[src/rtl/emac_host_arbiter.sv]
// emac_host_arbiter
//   Shares one EMAC host management interface (config registers and MIIM/MDIO)
//   between two requesters. Requests are granted round-robin, sequenced onto
//   the HOST* pins, and each completion is returned to the requester that
//   issued it. MIIM accesses are bounded by a timeout counter.
//
// Ports
//   HOSTCLK, RESET        clock (rising edge), asynchronous active-high reset
//   rqN_valid/ready       request handshake (N = 0,1), ready is combinational
//   rqN_miim/write        access kind: MIIM or config, write or read
//   rqN_emac1sel          target EMAC1 (1) or EMAC0 (0)
//   rqN_addr/wdata        config address or {phyad,regad}; write data
//   rspN_valid            one-cycle completion pulse
//   rspN_rdata/timeout    read data and MIIM timeout flag, valid with rspN_valid
//   HOSTOPCODE/REQ/MIIMSEL/EMAC1SEL/ADDR/WRDATA   registered EMAC host outputs
//   HOSTRDDATA, HOSTMIIMRDY                       EMAC host inputs
//   busy                  arbiter is not idle

module emac_host_arbiter #(
  parameter int TMO_W        = 12,
  parameter int MIIM_TIMEOUT = 4000
) (
  input  logic        HOSTCLK,
  input  logic        RESET,
  input  logic        rq0_valid,
  output logic        rq0_ready,
  input  logic        rq0_miim,
  input  logic        rq0_write,
  input  logic        rq0_emac1sel,
  input  logic [9:0]  rq0_addr,
  input  logic [31:0] rq0_wdata,
  input  logic        rq1_valid,
  output logic        rq1_ready,
  input  logic        rq1_miim,
  input  logic        rq1_write,
  input  logic        rq1_emac1sel,
  input  logic [9:0]  rq1_addr,
  input  logic [31:0] rq1_wdata,
  output logic        rsp0_valid,
  output logic [31:0] rsp0_rdata,
  output logic        rsp0_timeout,
  output logic        rsp1_valid,
  output logic [31:0] rsp1_rdata,
  output logic        rsp1_timeout,
  output logic [1:0]  HOSTOPCODE,
  output logic        HOSTREQ,
  output logic        HOSTMIIMSEL,
  output logic        HOSTEMAC1SEL,
  output logic [9:0]  HOSTADDR,
  output logic [31:0] HOSTWRDATA,
  input  logic [31:0] HOSTRDDATA,
  input  logic        HOSTMIIMRDY,
  output logic        busy
);

  typedef enum logic [2:0] {
    S_IDLE, S_CFG_ISSUE, S_CFG_WAIT, S_MIIM_PRE, S_MIIM_ISSUE, S_MIIM_WAIT, S_RESP
  } state_t;

  // The timeout fires in the cycle that would bring the count to MIIM_TIMEOUT.
  // A ">=" compare keeps the bound even if the count passed the limit while
  // MIIM_PRE was being left on a ready/timeout tie.
  localparam logic [TMO_W-1:0] TMO_LAST = TMO_W'(MIIM_TIMEOUT - 1);

  state_t      state_q, state_d;
  logic        lastSrv_q, lastSrv_d;
  logic        owner_q, owner_d;
  logic        miim_q, miim_d;
  logic        write_q, write_d;
  logic        emac1_q, emac1_d;
  logic [9:0]  addr_q, addr_d;
  logic [31:0] wdata_q, wdata_d;
  logic [TMO_W-1:0] cnt_q, cnt_d, cntInc;
  logic        firstWait_q;
  logic        tmoHit;
  logic        grant0, grant1;
  logic        rspLoad;
  logic [31:0] rspRdata_d;
  logic        rspTmo_d;

  logic [1:0]  hostOpcode_q, hostOpcode_d;
  logic        hostReq_q, hostReq_d;
  logic        hostMiimSel_q, hostMiimSel_d;
  logic        hostEmac1Sel_q, hostEmac1Sel_d;
  logic [9:0]  hostAddr_q, hostAddr_d;
  logic [31:0] hostWrData_q, hostWrData_d;
  logic        rsp0Valid_q, rsp1Valid_q;
  logic [31:0] rsp0Rdata_q, rsp1Rdata_q;
  logic        rsp0Tmo_q, rsp1Tmo_q;

  // Round-robin grant: a lone requester wins; on a tie the one not served last wins.
  assign grant0    = rq0_valid & (~rq1_valid | lastSrv_q);
  assign grant1    = rq1_valid & (~rq0_valid | ~lastSrv_q);
  assign rq0_ready = (state_q == S_IDLE) & grant0;
  assign rq1_ready = (state_q == S_IDLE) & grant1;
  assign busy      = (state_q != S_IDLE);

  assign cntInc = (cnt_q == {TMO_W{1'b1}}) ? cnt_q : cnt_q + 1'b1;
  assign tmoHit = (cnt_q >= TMO_LAST);

  // Next-state logic: acceptance, transaction sequencing and response capture.
  always_comb begin
    state_d    = state_q;
    lastSrv_d  = lastSrv_q;
    owner_d    = owner_q;
    miim_d     = miim_q;
    write_d    = write_q;
    emac1_d    = emac1_q;
    addr_d     = addr_q;
    wdata_d    = wdata_q;
    cnt_d      = cnt_q;
    rspLoad    = 1'b0;
    rspRdata_d = 32'h0;
    rspTmo_d   = 1'b0;
    case (state_q)
      S_IDLE: begin
        if (grant0 | grant1) begin
          owner_d   = grant1;
          lastSrv_d = grant1;
          miim_d    = grant1 ? rq1_miim     : rq0_miim;
          write_d   = grant1 ? rq1_write    : rq0_write;
          emac1_d   = grant1 ? rq1_emac1sel : rq0_emac1sel;
          addr_d    = grant1 ? rq1_addr     : rq0_addr;
          wdata_d   = grant1 ? rq1_wdata    : rq0_wdata;
          cnt_d     = '0;
          state_d   = miim_d ? S_MIIM_PRE : S_CFG_ISSUE;
        end
      end
      S_CFG_ISSUE: state_d = S_CFG_WAIT;
      S_CFG_WAIT: begin
        rspLoad    = 1'b1;
        rspRdata_d = write_q ? 32'h0 : HOSTRDDATA;
        state_d    = S_RESP;
      end
      S_MIIM_PRE: begin
        cnt_d = cntInc;
        if (HOSTMIIMRDY) begin
          state_d = S_MIIM_ISSUE;
        end else if (tmoHit) begin
          rspLoad  = 1'b1;
          rspTmo_d = 1'b1;
          state_d  = S_RESP;
        end
      end
      S_MIIM_ISSUE: state_d = S_MIIM_WAIT;
      S_MIIM_WAIT: begin
        cnt_d = cntInc;
        // RDY is still showing the previous idle level on the first cycle.
        if (!firstWait_q && HOSTMIIMRDY) begin
          rspLoad    = 1'b1;
          rspRdata_d = write_q ? 32'h0 : {16'h0, HOSTRDDATA[15:0]};
          state_d    = S_RESP;
        end else if (tmoHit) begin
          rspLoad  = 1'b1;
          rspTmo_d = 1'b1;
          state_d  = S_RESP;
        end
      end
      S_RESP:  state_d = S_IDLE;
      default: state_d = S_IDLE;
    endcase
  end

  // Host outputs are decoded from the next state so the registered pins line
  // up with the state they belong to.
  always_comb begin
    hostOpcode_d   = 2'b00;
    hostReq_d      = 1'b0;
    hostMiimSel_d  = 1'b0;
    hostEmac1Sel_d = 1'b0;
    hostAddr_d     = 10'h0;
    hostWrData_d   = 32'h0;
    case (state_d)
      S_CFG_ISSUE: begin
        hostEmac1Sel_d = emac1_d;
        hostOpcode_d   = {~write_d, 1'b0};
        hostAddr_d     = addr_d;
        hostWrData_d   = wdata_d;
      end
      S_CFG_WAIT: hostEmac1Sel_d = emac1_d;
      S_MIIM_PRE, S_MIIM_WAIT: begin
        hostMiimSel_d  = 1'b1;
        hostEmac1Sel_d = emac1_d;
      end
      S_MIIM_ISSUE: begin
        hostMiimSel_d  = 1'b1;
        hostEmac1Sel_d = emac1_d;
        hostReq_d      = 1'b1;
        hostOpcode_d   = write_d ? 2'b01 : 2'b10;
        hostAddr_d     = addr_d;
        hostWrData_d   = {16'h0, wdata_d[15:0]};
      end
      default: ;
    endcase
  end

  // State, latched request, timeout counter and registered outputs. Only the
  // serviced requester's response fields are loaded.
  always_ff @(posedge HOSTCLK or posedge RESET) begin
    if (RESET) begin
      state_q        <= S_IDLE;
      lastSrv_q      <= 1'b1;
      owner_q        <= 1'b0;
      miim_q         <= 1'b0;
      write_q        <= 1'b0;
      emac1_q        <= 1'b0;
      addr_q         <= 10'h0;
      wdata_q        <= 32'h0;
      cnt_q          <= '0;
      firstWait_q    <= 1'b0;
      hostOpcode_q   <= 2'b00;
      hostReq_q      <= 1'b0;
      hostMiimSel_q  <= 1'b0;
      hostEmac1Sel_q <= 1'b0;
      hostAddr_q     <= 10'h0;
      hostWrData_q   <= 32'h0;
      rsp0Valid_q    <= 1'b0;
      rsp0Rdata_q    <= 32'h0;
      rsp0Tmo_q      <= 1'b0;
      rsp1Valid_q    <= 1'b0;
      rsp1Rdata_q    <= 32'h0;
      rsp1Tmo_q      <= 1'b0;
    end else begin
      state_q        <= state_d;
      lastSrv_q      <= lastSrv_d;
      owner_q        <= owner_d;
      miim_q         <= miim_d;
      write_q        <= write_d;
      emac1_q        <= emac1_d;
      addr_q         <= addr_d;
      wdata_q        <= wdata_d;
      cnt_q          <= cnt_d;
      firstWait_q    <= (state_q == S_MIIM_ISSUE);
      hostOpcode_q   <= hostOpcode_d;
      hostReq_q      <= hostReq_d;
      hostMiimSel_q  <= hostMiimSel_d;
      hostEmac1Sel_q <= hostEmac1Sel_d;
      hostAddr_q     <= hostAddr_d;
      hostWrData_q   <= hostWrData_d;
      rsp0Valid_q    <= rspLoad & ~owner_q;
      rsp1Valid_q    <= rspLoad & owner_q;
      if (rspLoad & ~owner_q) begin
        rsp0Rdata_q <= rspRdata_d;
        rsp0Tmo_q   <= rspTmo_d;
      end
      if (rspLoad & owner_q) begin
        rsp1Rdata_q <= rspRdata_d;
        rsp1Tmo_q   <= rspTmo_d;
      end
    end
  end

  assign HOSTOPCODE   = hostOpcode_q;
  assign HOSTREQ      = hostReq_q;
  assign HOSTMIIMSEL  = hostMiimSel_q;
  assign HOSTEMAC1SEL = hostEmac1Sel_q;
  assign HOSTADDR     = hostAddr_q;
  assign HOSTWRDATA   = hostWrData_q;
  assign rsp0_valid   = rsp0Valid_q;
  assign rsp0_rdata   = rsp0Rdata_q;
  assign rsp0_timeout = rsp0Tmo_q;
  assign rsp1_valid   = rsp1Valid_q;
  assign rsp1_rdata   = rsp1Rdata_q;
  assign rsp1_timeout = rsp1Tmo_q;

endmodule
[config.mk]
export PLATFORM = asap7
export DESIGN_NAME = emac_host_arbiter
export DESIGN_NICKNAME = d
export VERILOG_FILES = /design/src/rtl/emac_host_arbiter.sv
export SDC_FILE = /design/constraint.sdc
export NUM_CORES = 1
export LEC_CHECK = 0
export BUFFER_PORTS_ARGS = -buffer_cell BUFx3_ASAP7_75t_R
export CAP_MARGIN = 10
export CORE_ASPECT_RATIO = 1.4
export CORE_MARGIN = 1.5
export CORE_UTILIZATION = 53
export CORNER = BC
export DETAILED_ROUTE_END_ITERATION = 12
export GPL_TIMING_DRIVEN = 0
export PLACE_DENSITY = 0.88
export SYNTH_ARGS = -nofsm -noshare
export SYNTH_HDL_FRONTEND = slang
export SYNTH_SLANG_ARGS = --single-unit
export TNS_END_PERCENT = 100
[constraint.sdc]
# times in ps, capacitances in fF
create_clock -name HOSTCLK -period 919 [get_ports HOSTCLK]
set_clock_uncertainty 5 [all_clocks]
set_input_delay 45.95 -clock HOSTCLK [delete_from_list [all_inputs] [get_ports HOSTCLK]]
set_output_delay 45.95 -clock HOSTCLK [all_outputs]
set_load 5 [all_outputs]
[asap7_excerpts/config.mk]
# Some lines of asap7/config.mk
# The design's config.mk overrides what is set with ?=.
export DONT_USE_CELLS          = *x1p*_ASAP7* *xp*_ASAP7*
export DONT_USE_CELLS          += SDF* ICG*
export IO_PLACER_H             ?= M4
export IO_PLACER_V             ?= M5
export MIN_ROUTING_LAYER       ?= M2
export MIN_CLK_ROUTING_LAYER   ?= M4
export MAX_ROUTING_LAYER       ?= M7
[asap7_excerpts/tech.lef]
# Some lines of asap7/lef/asap7_tech_1x_201209.lef
LAYER M1
  TYPE ROUTING ;
  DIRECTION VERTICAL ;
  PITCH 0.036 ;
  WIDTH 0.018 ;
END M1
LAYER M2
  TYPE ROUTING ;
  DIRECTION HORIZONTAL ;
  WIDTH 0.018 ;
  PITCH 0.045 0.036 ;
END M2
LAYER M3
  TYPE ROUTING ;
  DIRECTION VERTICAL ;
  PITCH 0.036 ;
  WIDTH 0.018 ;
END M3
LAYER M4
  TYPE ROUTING ;
  DIRECTION HORIZONTAL ;
  PITCH 0.048 ;
  WIDTH 0.024 ;
END M4
LAYER M5
  TYPE ROUTING ;
  DIRECTION VERTICAL ;
  PITCH 0.048 ;
  WIDTH 0.024 ;
END M5
LAYER M6
  TYPE ROUTING ;
  DIRECTION HORIZONTAL ;
  PITCH 0.064 ;
  WIDTH 0.032 ;
END M6
LAYER M7
  TYPE ROUTING ;
  DIRECTION VERTICAL ;
  PITCH 0.064 ;
  WIDTH 0.032 ;
  TYPE ROUTING ;
  DIRECTION VERTICAL ;
END M7
# Some lines of asap7/lef/asap7sc7p5t_28_R_1x_220121a.lef
SITE asap7sc7p5t
  CLASS CORE ;
  SIZE 0.054 BY 0.270 ;
END asap7sc7p5t
[asap7_excerpts/setRC.tcl]
# Some lines of asap7/setRC.tcl
# kohm/um and fF/um, for estimates until the routed wires are extracted.
set_layer_rc -layer M2 -resistance 4.62311E-02 -capacitance 1.84542E-01
set_layer_rc -layer M3 -resistance 3.63251E-02 -capacitance 1.53955E-01
set_layer_rc -layer M4 -resistance 2.03083E-02 -capacitance 1.89434E-01
set_layer_rc -layer M5 -resistance 1.93005E-02 -capacitance 1.71593E-01
set_layer_rc -layer M6 -resistance 1.18619E-02 -capacitance 1.76146E-01
set_layer_rc -layer M7 -resistance 1.25311E-02 -capacitance 1.47030E-01
set_wire_rc -signal -resistance 3.23151E-02 -capacitance 1.73323E-01
set_wire_rc -clock -resistance 5.13971E-02 -capacitance 1.44549E-01
[asap7_excerpts/cells.lib]
/* Excerpt of the cell library that the flow read, with its values unchanged. Cells: for some kinds
   of gate, the type with the most instances after synthesis (run 1). Some cells of the worst setup
   path after synthesis (run 1) are included. Some of that path's arcs have their delay table, with
   only the index points near the path's slews and loads. Where several tables fit an arc's edges,
   the slowest sets its delay; tables that set no delay on this path are left out. Further tables
   are examples, with their first few index points only. Units and nominal conditions, the same in
   each file, are given once. Everything else is left out. */
/* asap7/lib/NLDM/asap7sc7p5t_AO_RVT_FF_nldm_211120.lib.gz */
library (asap7sc7p5t_AO_RVT_FF_nldm_211120) {
  delay_model : table_lookup;
  capacitive_load_unit (1,ff);
  leakage_power_unit : "1pW";
  time_unit : "1ps";
  voltage_unit : "1V";
  nom_temperature : 0;
  nom_voltage : 0.77;
  operating_conditions (PVT_0P77V_0C) {
    process : 1;
    temperature : 0;
    voltage : 0.77;
  }
  lu_table_template (delay_template_7x7_x1) {
    variable_1 : input_net_transition;
    variable_2 : total_output_net_capacitance;
  }
  cell (AO21x1_ASAP7_75t_R) {
    area : 0.08748;
    leakage_power () {
      value : 82.0151;
    }
    pin (Y) {
      direction : output;
      function : "(A1 * A2) + (B)";
    }
    pin (A1) {
      direction : input;
      capacitance : 0.620008;
    }
    pin (A2) {
      direction : input;
      capacitance : 0.634173;
    }
    pin (B) {
      direction : input;
      capacitance : 0.634463;
    }
  }
  cell (AO21x2_ASAP7_75t_R) {
    area : 0.10206;
    pin (Y) {
      direction : output;
      function : "(A1 * A2) + (B)";
      timing () {
        related_pin : "B";
        timing_sense : positive_unate;
        timing_type : combinational;
        when : "(!A1 * A2)";
        cell_fall (delay_template_7x7_x1) {
          index_1 ("20, 40");
          index_2 ("1.44, 2.88");
          values ( \
            "21.5549, 24.0298", \
            "25.3365, 27.9075" \
          );
        }
      }
    }
    pin (A1) {
      direction : input;
      capacitance : 0.619635;
    }
    pin (A2) {
      direction : input;
      capacitance : 0.635558;
    }
    pin (B) {
      direction : input;
      capacitance : 0.635811;
    }
  }
}
/* asap7/lib/NLDM/asap7sc7p5t_INVBUF_RVT_FF_nldm_220122.lib.gz */
library (asap7sc7p5t_INVBUF_RVT_FF_nldm_211120) {
  lu_table_template (delay_template_7x7_x1) {
    variable_1 : input_net_transition;
    variable_2 : total_output_net_capacitance;
  }
  power_lut_template (power_template_7x7_x1) {
    variable_1 : input_transition_time;
    variable_2 : total_output_net_capacitance;
  }
  cell (INVx1_ASAP7_75t_R) {
    area : 0.04374;
    leakage_power () {
      value : 32.6162;
    }
    pin (Y) {
      direction : output;
      function : "!A";
      internal_power () {
        related_pin : "A";
        rise_power (power_template_7x7_x1) {
          index_1 ("5, 10, 20");
          index_2 ("0.72, 1.44");
          values ( \
            "0.156114, 0.160783", \
            "0.150311, 0.153121", \
            "0.152338, 0.153436" \
          );
        }
      }
    }
    pin (A) {
      direction : input;
      capacitance : 0.683716;
    }
  }
  cell (INVx8_ASAP7_75t_R) {
    area : 0.1458;
    pin (Y) {
      direction : output;
      function : "!A";
      timing () {
        related_pin : "A";
        timing_sense : negative_unate;
        timing_type : combinational;
        cell_rise (delay_template_7x7_x1) {
          index_1 ("5, 10, 20");
          index_2 ("5.76, 11.52");
          values ( \
            "5.28048, 7.30787", \
            "6.68606, 8.97572", \
            "8.6711, 11.6708" \
          );
        }
      }
    }
    pin (A) {
      direction : input;
      capacitance : 5.12139;
    }
  }
}
/* asap7/lib/NLDM/asap7sc7p5t_SIMPLE_RVT_FF_nldm_211120.lib.gz */
library (asap7sc7p5t_SIMPLE_RVT_FF_nldm_250407) {
  lu_table_template (delay_template_7x7) {
    variable_1 : input_net_transition;
    variable_2 : total_output_net_capacitance;
  }
  cell (AND2x2_ASAP7_75t_R) {
    area : 0.08748;
    cell_leakage_power : 91.3895;
    leakage_power () {
      value : 91.3895;
    }
    pin (Y) {
      direction : output;
      function : "(A * B)";
    }
    pin (A) {
      direction : input;
      capacitance : 0.565527;
    }
    pin (B) {
      direction : input;
      capacitance : 0.577011;
    }
  }
  cell (AND3x2_ASAP7_75t_R) {
    area : 0.10206;
    pin (Y) {
      direction : output;
      function : "(A * B * C)";
      timing () {
        related_pin : "B";
        timing_sense : positive_unate;
        timing_type : combinational;
        cell_rise (delay_template_7x7) {
          index_1 ("5, 10");
          index_2 ("1.44, 2.88");
          values ( \
            "20.4906, 23.4198", \
            "21.4611, 24.3906" \
          );
        }
      }
    }
    pin (A) {
      direction : input;
      capacitance : 0.654126;
    }
    pin (B) {
      direction : input;
      capacitance : 0.612335;
    }
    pin (C) {
      direction : input;
      capacitance : 0.645518;
    }
  }
  cell (NAND2x1_ASAP7_75t_R) {
    area : 0.08748;
    cell_leakage_power : 73.0228;
    leakage_power () {
      value : 73.0228;
    }
    pin (Y) {
      direction : output;
      function : "(!A) + (!B)";
    }
    pin (A) {
      direction : input;
      capacitance : 1.07898;
    }
    pin (B) {
      direction : input;
      capacitance : 1.08055;
    }
  }
  cell (XNOR2x2_ASAP7_75t_R) {
    area : 0.16038;
    pin (Y) {
      direction : output;
      function : "(A * B) + (!A * !B)";
      timing () {
        related_pin : "A";
        timing_sense : non_unate;
        timing_type : combinational;
        cell_rise (delay_template_7x7) {
          index_1 ("5, 10");
          index_2 ("5.76, 11.52");
          values ( \
            "27.0735, 34.8093", \
            "28.2302, 35.9698" \
          );
        }
      }
    }
    pin (A) {
      direction : input;
      capacitance : 1.08224;
    }
    pin (B) {
      direction : input;
      capacitance : 1.01434;
    }
  }
}
/* asap7/lib/NLDM/asap7sc7p5t_SEQ_RVT_FF_nldm_220123.lib */
library (asap7sc7p5t_SEQ_RVT_FF_nldm_220123) {
  power_lut_template (passive_power_template_7x1) {
    variable_1 : input_transition_time;
  }
  cell (DFFASRHQNx1_ASAP7_75t_R) {
    area : 0.37908;
    leakage_power () {
      value : 190.671;
    }
    pin (QN) {
      direction : output;
      function : "IQN";
    }
    pin (CLK) {
      direction : input;
      capacitance : 0.503152;
      internal_power () {
        when : "(!D * !RESETN * !SETN * !QN)";
        rise_power (passive_power_template_7x1) {
          index_1 ("5, 10");
          values ( \
            "0.3345, 0.32966" \
          );
        }
      }
    }
    pin (D) {
      direction : input;
      capacitance : 0.623429;
    }
    pin (RESETN) {
      direction : input;
      capacitance : 0.802909;
    }
    pin (SETN) {
      direction : input;
      capacitance : 1.16446;
    }
    ff (IQN,IQNN) {
      clear : "!SETN";
      clocked_on : "CLK";
      next_state : "!D";
      preset : "!RESETN";
    }
  }
}
* The excerpt's cells in the synthesized netlist (run 1) *
instances and area
  library cell      count  total area (um^2)
  DFFASRHQNx1       177    67.097
  INVx1             177    7.742
  AND2x2            85     7.436
  AO21x1            80     6.998
  NAND2x1           48     4.199
  AND3x2            20     2.041
  XNOR2x2           4      0.642
  INVx8             1      0.146
  AO21x2            1      0.102
  other types (22)  242    24.596
  all cells         835    120.999

* Worst setup path after synthesis (run 1), arc by arc *
Ideal clock, no wire load.

launch
  kind = register to register
  clock arrival at the launching flip-flop = 0.0 ps

arc by arc
  library cell  arc      edges       input slew (ps)  fanout  output load (fF)  cell delay (ps)
  DFFASRHQNx1   CLK->QN  rise->fall  0.0              6       4.68              51.2
  OR5x2         C->Y     fall->fall  35.4             5       4.40              49.0
  AO21x2        B->Y     fall->fall  22.1             3       2.60              24.0
  AO21x1        A1->Y    fall->fall  11.1             1       1.33              17.9
  BUFx6f        A->Y     fall->fall  10.1             8       9.31              16.7
  INVx8         A->Y     fall->rise  11.3             6       4.16              6.3
  XNOR2x2       A->Y     rise->rise  6.8              9       7.02              29.2
  BUFx6f        A->Y     rise->rise  25.0             10      6.12              18.1
  AND3x2        B->Y     rise->rise  10.0             1       0.62              19.8

at the end point
  data arrival time = 232.2 ps
  data required time = 899.2 ps
  slack = 667.0 ps

==> impl_metrics.tcl, run 1 <==
set metrics [dict create \
    wl_per_cell_um 2.003 \
    dp_cells 1388 \
    grt_pass1_wl_um 4442 \
    netlist_area_um2 121.0 \
    crit_path_end_kind "primary output" \
    num-nets-final 1419 \
    preCtsSetupSlack_ps 648.8 \
    crit_buf_inv 5 \
    synth_ff_type "DFFASRHQNx1" \
    status "finished, final reports clean" \
    yosys.area.top_type "DFFASRHQNx1" \
    yosys-top-cells-count "DFFASRHQNx1, INVx1, AND2x2, AO21x1, NAND2x1" \
    fin_ws_ps 599.2 \
    leakage_nw 84.43 \
    rsz0062_at_grt "no" \
    final-instance-count-excl-fill 1434 \
    wl_m4_um 409 \
    synth_seq_area_share 0.5545 \
    yosysTopAreaCellShare 0.5545 \
    die_y_um 20.88 \
    synthCells 835 \
    clk_root_buffer_cell "BUFx4" \
    die_area_um2 329.2 \
    design_area_um2 160.9 \
    tightest_slew_ps 116.9 \
    htree_num_levels 4 \
    min_period_over_period 0.3480 \
    insertedDiodeCount 0 \
    cts_sinks 177 \
    crit_path_cell_trace "INVx1 > AO21x1 > BUFx2 > BUFx2 > BUFx2 > NOR2x1 > BUFx3" \
    hp-class "input port to register" \
    die_w_um 15.77 \
    clockBufferDepth 2 \
    wl_um 2872 \
    synth_area_leaders "DFFASRHQNx1, INVx1, AND2x2, AO21x1, OA211x2" \
    grt_overflow 0 \
    slowest_delay_ps 45 \
    path_clk_slew_ps 15 \
    ant_nets 0 \
    fin_crit_ps 319.8 \
    yosys_warnings 1 \
    power_density_nw_per_um2 8996 \
    grt_max_degree 66 \
    first_pass_iters 4 \
    worst-setup-path-type "register to primary output" \
    slowest_stage "DFFASRHQNx1" \
    fmax_mhz 3127 \
    num_io_pins 245 \
    ys_seq_elements 177 \
    detail_route.iter0.violations 228 \
    cts_tree "built" \
    clock_latency_ps 64 \
    dpl.hpwl_um 2313 \
    coreArea_um2 223.7 \
    vias_per_cell 6.300 \
    via_count 9034 \
    synthArstFlopShare 1.000 \
    finalWeightedCongestion 0.5912 \
    grt_pass1_vias 8594 \
    finalHoldViolCount 0 \
    maxCapViolCount 0 \
    dpl-instance-area_um2 154.8 \
    ir_drop_mv 2.820 \
    port_buffers 244 \
    synth_cell_types 31 \
    drc 0 \
    cp-start-kind "register" \
    start_util 0.5410 \
    routedLengthm2_um 824 \
    post-route-util 0.7192 \
    synthToLayoutAreaGrowth_pct 32.94 \
    worstPathRequired_ps 868 \
    wl_m3_um 1455 \
    setup_tns_ps 0 \
    avgSynthCellArea_um2 0.1449 \
    setup_viol 0 \
    post_cts.repair.setup_buffers 0 \
    rows 65 \
    cts_buffers 17 \
    critPathMostFrequentCell "BUFx2" \
    arrival_ps 269 \
    drive_above_1_share 0.4003 \
    slew_viol_final 0 \
    worst-path-max-fanout 10 \
    cp_top_family "buffers and inverters" \
    track_usage 0.1062 \
    slew_headroom 0.6348 \
]
==> tightest hold or removal path: stages <==
cell and delay, ps:
BUFx3 10, AND2x2 14, AO21x1 13
==> metal layers <==
metal / global-route usage / share of wire / vias to the layer above
M7: 0 / 0 / -
M6: 0 / 0 / 0
M5: 0.04477 / 0.063 / 0
M4: 0.04667 / 0.14 / 146
M3: 0.2210 / 0.51 / 716
M2: 0.2086 / 0.29 / 4789
M1: - / - / 3383
==> per-stage QoR <==
| stage | hold WS [ps] | total power [mW] |
|---|---|---|
| floorplan | 31.28 | 1.033 |
| global placement | 32.12 | 1.203 |
| detailed placement | 32.47 | 1.211 |
| CTS | 0.04190 | 1.450 |
| global route | 0.06669 | 1.491 |
| finish | 1.890 | 1.447 |
==> final cells by class <==
type	instances	area, um2
Clock inverter	7	0.5978
Clock buffer	24	4.345
Buffer	50	3.980
Inverter	181	8.092
Multi-Input combinational cell	426	41.82
Timing Repair Buffer	262	23.40
Tap cell	130	3.791
Fill cell	1124	62.80
Sequential cell	177	67.10
Tie cell	177	7.742
==> cells in the final DEF, fill, tap and decap left out, drive strengths merged <==
master / instances
AND4: 19
OR5: 3
TIEHI: 177
AND3: 49
AO211: 1
AOI21: 44
XOR2: 1
OR3: 7
OAI21: 8
AND5: 1
XNOR2: 4
NAND2: 48
OA21: 12
AO21: 81
OR4: 3
AO221: 2
AND2: 85
OA211: 46
AO22: 3
DFFASRHQN: 177
NOR2: 6
OR2: 3
INV: 188
BUF: 336
==> flip-flops by register name (all words and copies together) (netlist names), 3 cells and up <==
| name | count |
|---|---|
| HOSTADDR | 10 |
| HOSTWRDATA | 32 |
| addr_q | 10 |
| cnt_q | 12 |
| rsp0_rdata | 32 |
| rsp1_rdata | 32 |
| state_q | 3 |
| wdata_q | 32 |
==> cells by family (layout without fill, tap and decap cells) <==
logic type,count (synthesis),count (layout),synth area share
AO/OA/AOI/OAI,197,197,0.1709
XOR/XNOR,5,5,0.006627
buffers and inverters,231,524,0.09953
flip-flops,177,177,0.5545
other,1,177,0.0003615
AND/OR/NAND/NOR,224,224,0.1681
==> what timing repair did <==
action | in CTS | in global routing
hold buffers | 8 | 7
resized for setup | 0 | 0
endpoints found under the hold margin | 33 | 11
==> worst paths after layout <==
kind                                        from                    endpoint  slack (ps)  cells after the start
max                        lastSrv_q$_DFFE_PP1P_                   rq1_ready         599                      7
min reg2reg                 wdata_q[8]$_DFF_PP0_        wdata_q[8]$_DFF_PP0_          33                      1
max in group asynchronous                  RESET       lastSrv_q$_DFFE_PP1P_         778                      6
max reg2reg                 cnt_q[9]$_DFFE_PP0P_     HOSTWRDATA[9]$_DFF_PP0_         642                      8
min in group asynchronous                  RESET  rsp0_rdata[12]$_DFFE_PP0P_           9                      4
min                                HOSTRDDATA[7]   rsp1_rdata[7]$_DFFE_PP0P_           2                      3
==> report_power, final <==
| part | total (mW) | switching [mW] | internal, mW |
|---|---|---|---|
| Sequential | 0.436 | 0.0423 | 0.393 |
| Combinational | 0.771 | 0.432 | 0.339 |
| Clock | 0.240 | 0.107 | 0.133 |
| Total | 1.45 | 0.582 | 0.865 |
No activity file was read; power rests on OpenSTA's default activity.
==> run 2: changes to the inputs <==
Clock period 919 ps to 320 ps, I/O delays scaled along.
==> run 2 against run 1 <==
Effect of this change: core utilization is 11 points higher; setup slack worse by 570 ps; clock power grew to 3.1 times the previous value; global-route usage is 2.7 points higher; via count is 27% higher; worst hold slack worse by 0.64 ps; sequential cell count stayed put; sequential share of layout area is 5.3 points lower; die area stayed put; register-to-register slack worse by 610 ps; first-iteration DRC count is 29% higher; largest power group unchanged.
==> impl_metrics.tcl, run 2 (synthesized netlist as in run 1, its figures left out) <==
set metrics [dict create \
    die_area_um2 329.2 \
    final_common_cell "BUFx2" \
    first_pass_iters 4 \
    multi_input_area_um2 41.82 \
    layout_common_cells "BUFx2, BUFx3, DFFASRHQNx1, TIEHIx1, INVx1" \
    cp-start-kind "register" \
    die_w_um 15.77 \
    worst-path-max-fanout 10 \
    grt_max_degree 79 \
    ir_drop_mv 10.11 \
    num-nets-final 1740 \
    crit_path_end_kind "primary output" \
    setup_tns_ps 0 \
    cts_buffers 17 \
    sw_frac_of_total 0.4034 \
    min_period_over_period 0.9209 \
    dpl-instance-area_um2 154.5 \
    grt_overflow 0 \
    start_util 0.5410 \
    power_frac_clock 0.161 \
    worst-setup-path-type "register to primary output" \
    cts_sinks 177 \
    coreArea_um2 223.7 \
    fmax_mhz 3393 \
    slew_headroom 0.4921 \
    setup_viol 0 \
    insertedDiodeCount 0 \
    p_seq_frac 0.275 \
    fin_crit_ps 294.7 \
    slew_viol_final 0 \
    final-instance-count-excl-fill 1756 \
    power.switching_mw 1.852 \
    grt_pass1_vias 10551 \
    internal-power_mw 2.739 \
    maxCapViolCount 0 \
    p_comb_frac 0.564 \
    port_buffers 244 \
    worstPathRequired_ps 299 \
    status "finished, final reports clean" \
    p_total_mw 4.591 \
    cts_resized 0 \
    track_usage 0.1334 \
    detail_route.iter0.violations 293 \
    synthToLayoutAreaGrowth_pct 52.40 \
    finalHoldViolCount 0 \
    drive_above_1_share 0.5191 \
    power_density_nw_per_um2 24900 \
    arrival_ps 274 \
    rsz0062_at_grt "no" \
    post_cts.repair.setup_buffers 0 \
    grt_pass1_wl_um 5567 \
    path_clk_slew_ps 16 \
    finalWeightedCongestion 0.5936 \
    via_count 11501 \
    design_area_um2 184.4 \
    clockBufferDepth 2 \
    ant_nets 0 \
    tightest_slew_ps 162.5 \
    seqCellArea_um2 67.10 \
    die_y_um 20.88 \
    htree_num_levels 4 \
    hp-class "input port to register" \
    dp_cells 1387 \
    clk_root_buffer_cell "BUFx4" \
    dpl.hpwl_um 2257 \
    num_io_pins 245 \
    fillCellCount 801 \
    wl_per_cell_um 2.266 \
    rows 65 \
    vias_per_cell 6.550 \
    leakage_nw 100.2 \
    r2r_setup_slack_ps 35 \
    clock_latency_ps 64 \
    drc 0 \
    wl_um 3979 \
    cts_tree "built" \
]
-- run 2: cell types whose count changed in the layout (fill, tap and decap cells not counted), sizes merged --
cell  change
BUF     +322
-- run 2: routing by layer --
layer  vias up  global-route usage  wire, um
M1        4026                   -         -
M2        6052              0.2510      1039
M3        1219              0.3018      2141
M4         204             0.04894       555
M5           0             0.04574       242
M6           0                   0         0
M7           -                   0         0
-- run 2: through the flow --
step	hold WS [ps]	utilization	setup slack (ps)
floorplan	24.29	-	66.52
global placement	32.12	0.6879	-10.39
detailed placement	20.03	0.6909	47.71
CTS	-25.31	0.8076	38.74
global route	-0.1550	0.8245	17.94
finish	1.253	0.8245	25.31
-- run 2: worst max-delay path, cell delays in order (launching register included) --
cell	delay [ps]
DFFASRHQNx1	44
INVx1	12
AO21x1	18
BUFx2	22
BUFx2	32
BUFx2	32
NOR2x1	19
BUFx3	21
-- run 2: what timing repair did --
action,CTS,global route
hold buffers,285,52
setup endpoints to repair,0,0
endpoints found under the hold margin,329,35
-- run 2: path summary, 6_finish.rpt --
kind / from / end / cells after the start
max: lastSrv_q$_DFFE_PP1P_ / rq1_ready / 7
min: rq0_addr[8] / addr_q[8]$_DFF_PP0_ / 6
max reg2reg: cnt_q[9]$_DFFE_PP0P_ / HOSTWRDATA[10]$_DFF_PP0_ / 8
min reg2reg: cnt_q[11]$_DFFE_PP0P_ / cnt_q[11]$_DFFE_PP0P_ / 1
max in group asynchronous: RESET / lastSrv_q$_DFFE_PP1P_ / 6
min in group asynchronous: RESET / rsp0_rdata[21]$_DFFE_PP0P_ / 6
-- run 2: final cells by class --
type,count,share of cell area
flip-flops and latches,177,0.3639
repair buffers,583,0.2525
multi-input cells,426,0.2268
inverters,181,0.04396
tie cells,177,0.04198
clock buffers,25,0.02593
plain buffers,50,0.02158
well taps,130,0.02056
clock inverters,7,0.002925
-- run 2: power groups by stage --
stage / Clock [mW] / Sequential, mW / Combinational, mW
3_3_place_gp: 0 / 1.27 / 2.18
2_1_floorplan: 0 / 1.26 / 1.71
3_5_place_dp: 0 / 1.27 / 2.21
4_1_cts: 0.732 / 1.25 / 2.46
6_report: 0.739 / 1.26 / 2.59
5_1_grt: 0.760 / 1.27 / 2.66
==> run 3: changes to the inputs <==
Clock period 320 ps to 350 ps, I/O delays scaled along.
==> run 3 against run 2 <==
Effect of this change: sequential cell count stayed put; setup slack better by 33 ps; non-clock buffer count is 25 lower; first-iteration DRC count is 2.0% higher; clock power is 8.8% lower; register-to-register slack better by 32 ps; critical path type unchanged; critical endpoint unchanged; largest cell class unchanged; highest routed layer unchanged.
==> impl_metrics.tcl, run 3 (synthesized netlist as in run 1, its figures left out) <==
set metrics [dict create \
    hp-start "rq0_wdata[10]" \
    status "finished, final reports clean" \
    first_pass_iters 4 \
    cts_tree "built" \
    sw_frac_of_total 0.4009 \
    min_path_cells 6 \
    insertedDiodeCount 0 \
    maxCapViolCount 0 \
    setup_viol 0 \
    tightest_slew_ps 171.0 \
    arrival_ps 269 \
    die_y_um 20.88 \
    vias_per_cell 6.421 \
    fmax_mhz 3430 \
    ir_drop_mv 7.789 \
    finalHoldViolCount 0 \
    drive_above_1_share 0.5116 \
    timing.rr.start "cnt_q[9]$_DFFE_PP0P_" \
    grt_pass1_vias 10535 \
    p_total_mw 4.172 \
    wl_m4_um 496 \
    die_w_um 15.77 \
    wl_m3_um 1999 \
    path_clk_slew_ps 14 \
    track_usage 0.1329 \
    dpl-instance-area_um2 154.5 \
    hold_path_end "wdata_q[10]$_DFF_PP0_" \
    ant_nets 0 \
    post-route-util 0.8164 \
    cts_buffers 17 \
    setup_tns_ps 0 \
    leakage_nw 99.09 \
    post_cts.repair.setup_buffers 0 \
    cts_hold_repair.buffers 288 \
    cp-startpoint "lastSrv_q$_DFFE_PP1P_" \
    slew_viol_final 0 \
    rows 65 \
    detail_route.iter0.violations 299 \
    design_area_um2 182.6 \
    p_comb_frac 0.562 \
    wl_per_cell_um 2.150 \
    htree_num_levels 4 \
    slew_headroom 0.4655 \
    grt_pass1_wl_um 5548 \
    layout_common_cells "BUFx2, BUFx3, DFFASRHQNx1, TIEHIx1, INVx1" \
    fillCellCount 773 \
    multi_input_area_um2 41.82 \
    worst-setup-path-type "register to primary output" \
    dpl.hpwl_um 2257 \
    rsz0062_at_grt "no" \
    wl_um 3722 \
    power_frac_clock 0.162 \
    grt_overflow 0 \
    finalWeightedCongestion 0.5936 \
    clockBufferDepth 2 \
    cp-start-kind "register" \
    worst-path-max-fanout 10 \
    clk_root_buffer_cell "BUFx4" \
    internal-power_mw 2.499 \
    hp-class "input port to register" \
    num_io_pins 245 \
    final_common_cell "BUFx2" \
    power.switching_mw 1.673 \
    worstPathRequired_ps 328 \
    routedLengthm2_um 1008 \
    seqCellArea_um2 67.10 \
    crit_path_end_kind "primary output" \
    r2r_setup_slack_ps 67 \
    r2r-end "HOSTWRDATA[10]$_DFF_PP0_" \
    cts_resized 0 \
    coreArea_um2 223.7 \
    port_buffers 244 \
    drc 0 \
    cts_sinks 177 \
    dr.max_layer_used "M5" \
    via_count 11114 \
    p_seq_frac 0.276 \
    grt_max_degree 79 \
    fin_crit_ps 291.5 \
    min_period_over_period 0.8329 \
    start_util 0.5410 \
    clock_latency_ps 64 \
    num-nets-final 1715 \
    die_area_um2 329.2 \
    power_density_nw_per_um2 22850 \
    synthToLayoutAreaGrowth_pct 50.90 \
    r2r_cells 8 \
]
-- run 3: cell count changes in the layout (fill, tap and decap cells not counted), sizes merged --
cell | before | now
BUF | 658 | 633
-- run 3: worst max path at each step --
stage / to / slack, ps / cells past startpoint
3_3_place_gp: lastSrv_q$_DFFE_PP1P_ / 18 / 2
3_5_place_dp: HOSTWRDATA[13]$_DFF_PP0_ / 78 / 8
2_1_floorplan: lastSrv_q$_DFFE_PP1P_ / 95 / 1
4_1_cts: rq1_ready / 67 / 7
6_report: rq1_ready / 58 / 7
5_1_grt: rq1_ready / 53 / 7
-- run 3: power by group through the flow --
stage / clock network (mW) / registers (mW) / logic (mW)
global route: 0.695 / 1.16 / 2.41
CTS: 0.670 / 1.14 / 2.25
global placement: 0 / 1.16 / 2.00
detailed placement: 0 / 1.16 / 2.02
finish: 0.674 / 1.15 / 2.35
floorplan: 0 / 1.15 / 1.56
-- run 3: critical path, stage by stage, from the launching register on --
cell and delay, ps:
DFFASRHQNx1 43, INVx1 12, AO21x1 18, BUFx2 22, BUFx2 33, BUFx2 31, NOR2x1 18, BUFx3 20
-- run 3: stage by stage --
step | setup WS (ps) | cells | hold slack, ps
2_1_floorplan | 95.02 | 1011 | 25.79
3_3_place_gp | 18.11 | 1385 | 32.12
3_5_place_dp | 77.71 | 1387 | 21.53
4_1_cts | 67.24 | 1707 | -23.38
5_1_grt | 52.92 | 1731 | -0.1044
6_report | 58.47 | 1731 | 1.715
-- run 3: layer usage --
layer	track usage	vias up
M7	0	-
M6	0	0
M5	0.05209	0
M4	0.04679	177
M3	0.2979	1047
M2	0.2495	5914
M1	-	3976
-- run 3: final cells by class --
cell class                      instances  share of cell area
Tie cell                              177             0.04240
Clock buffer                           25             0.02619
Buffer                                 50             0.02180
Sequential cell                       177              0.3675
Multi-Input combinational cell        426              0.2290
Inverter                              181             0.04440
Clock inverter                          7            0.002955
Timing Repair Buffer                  558              0.2450
Tap cell                              130             0.02076
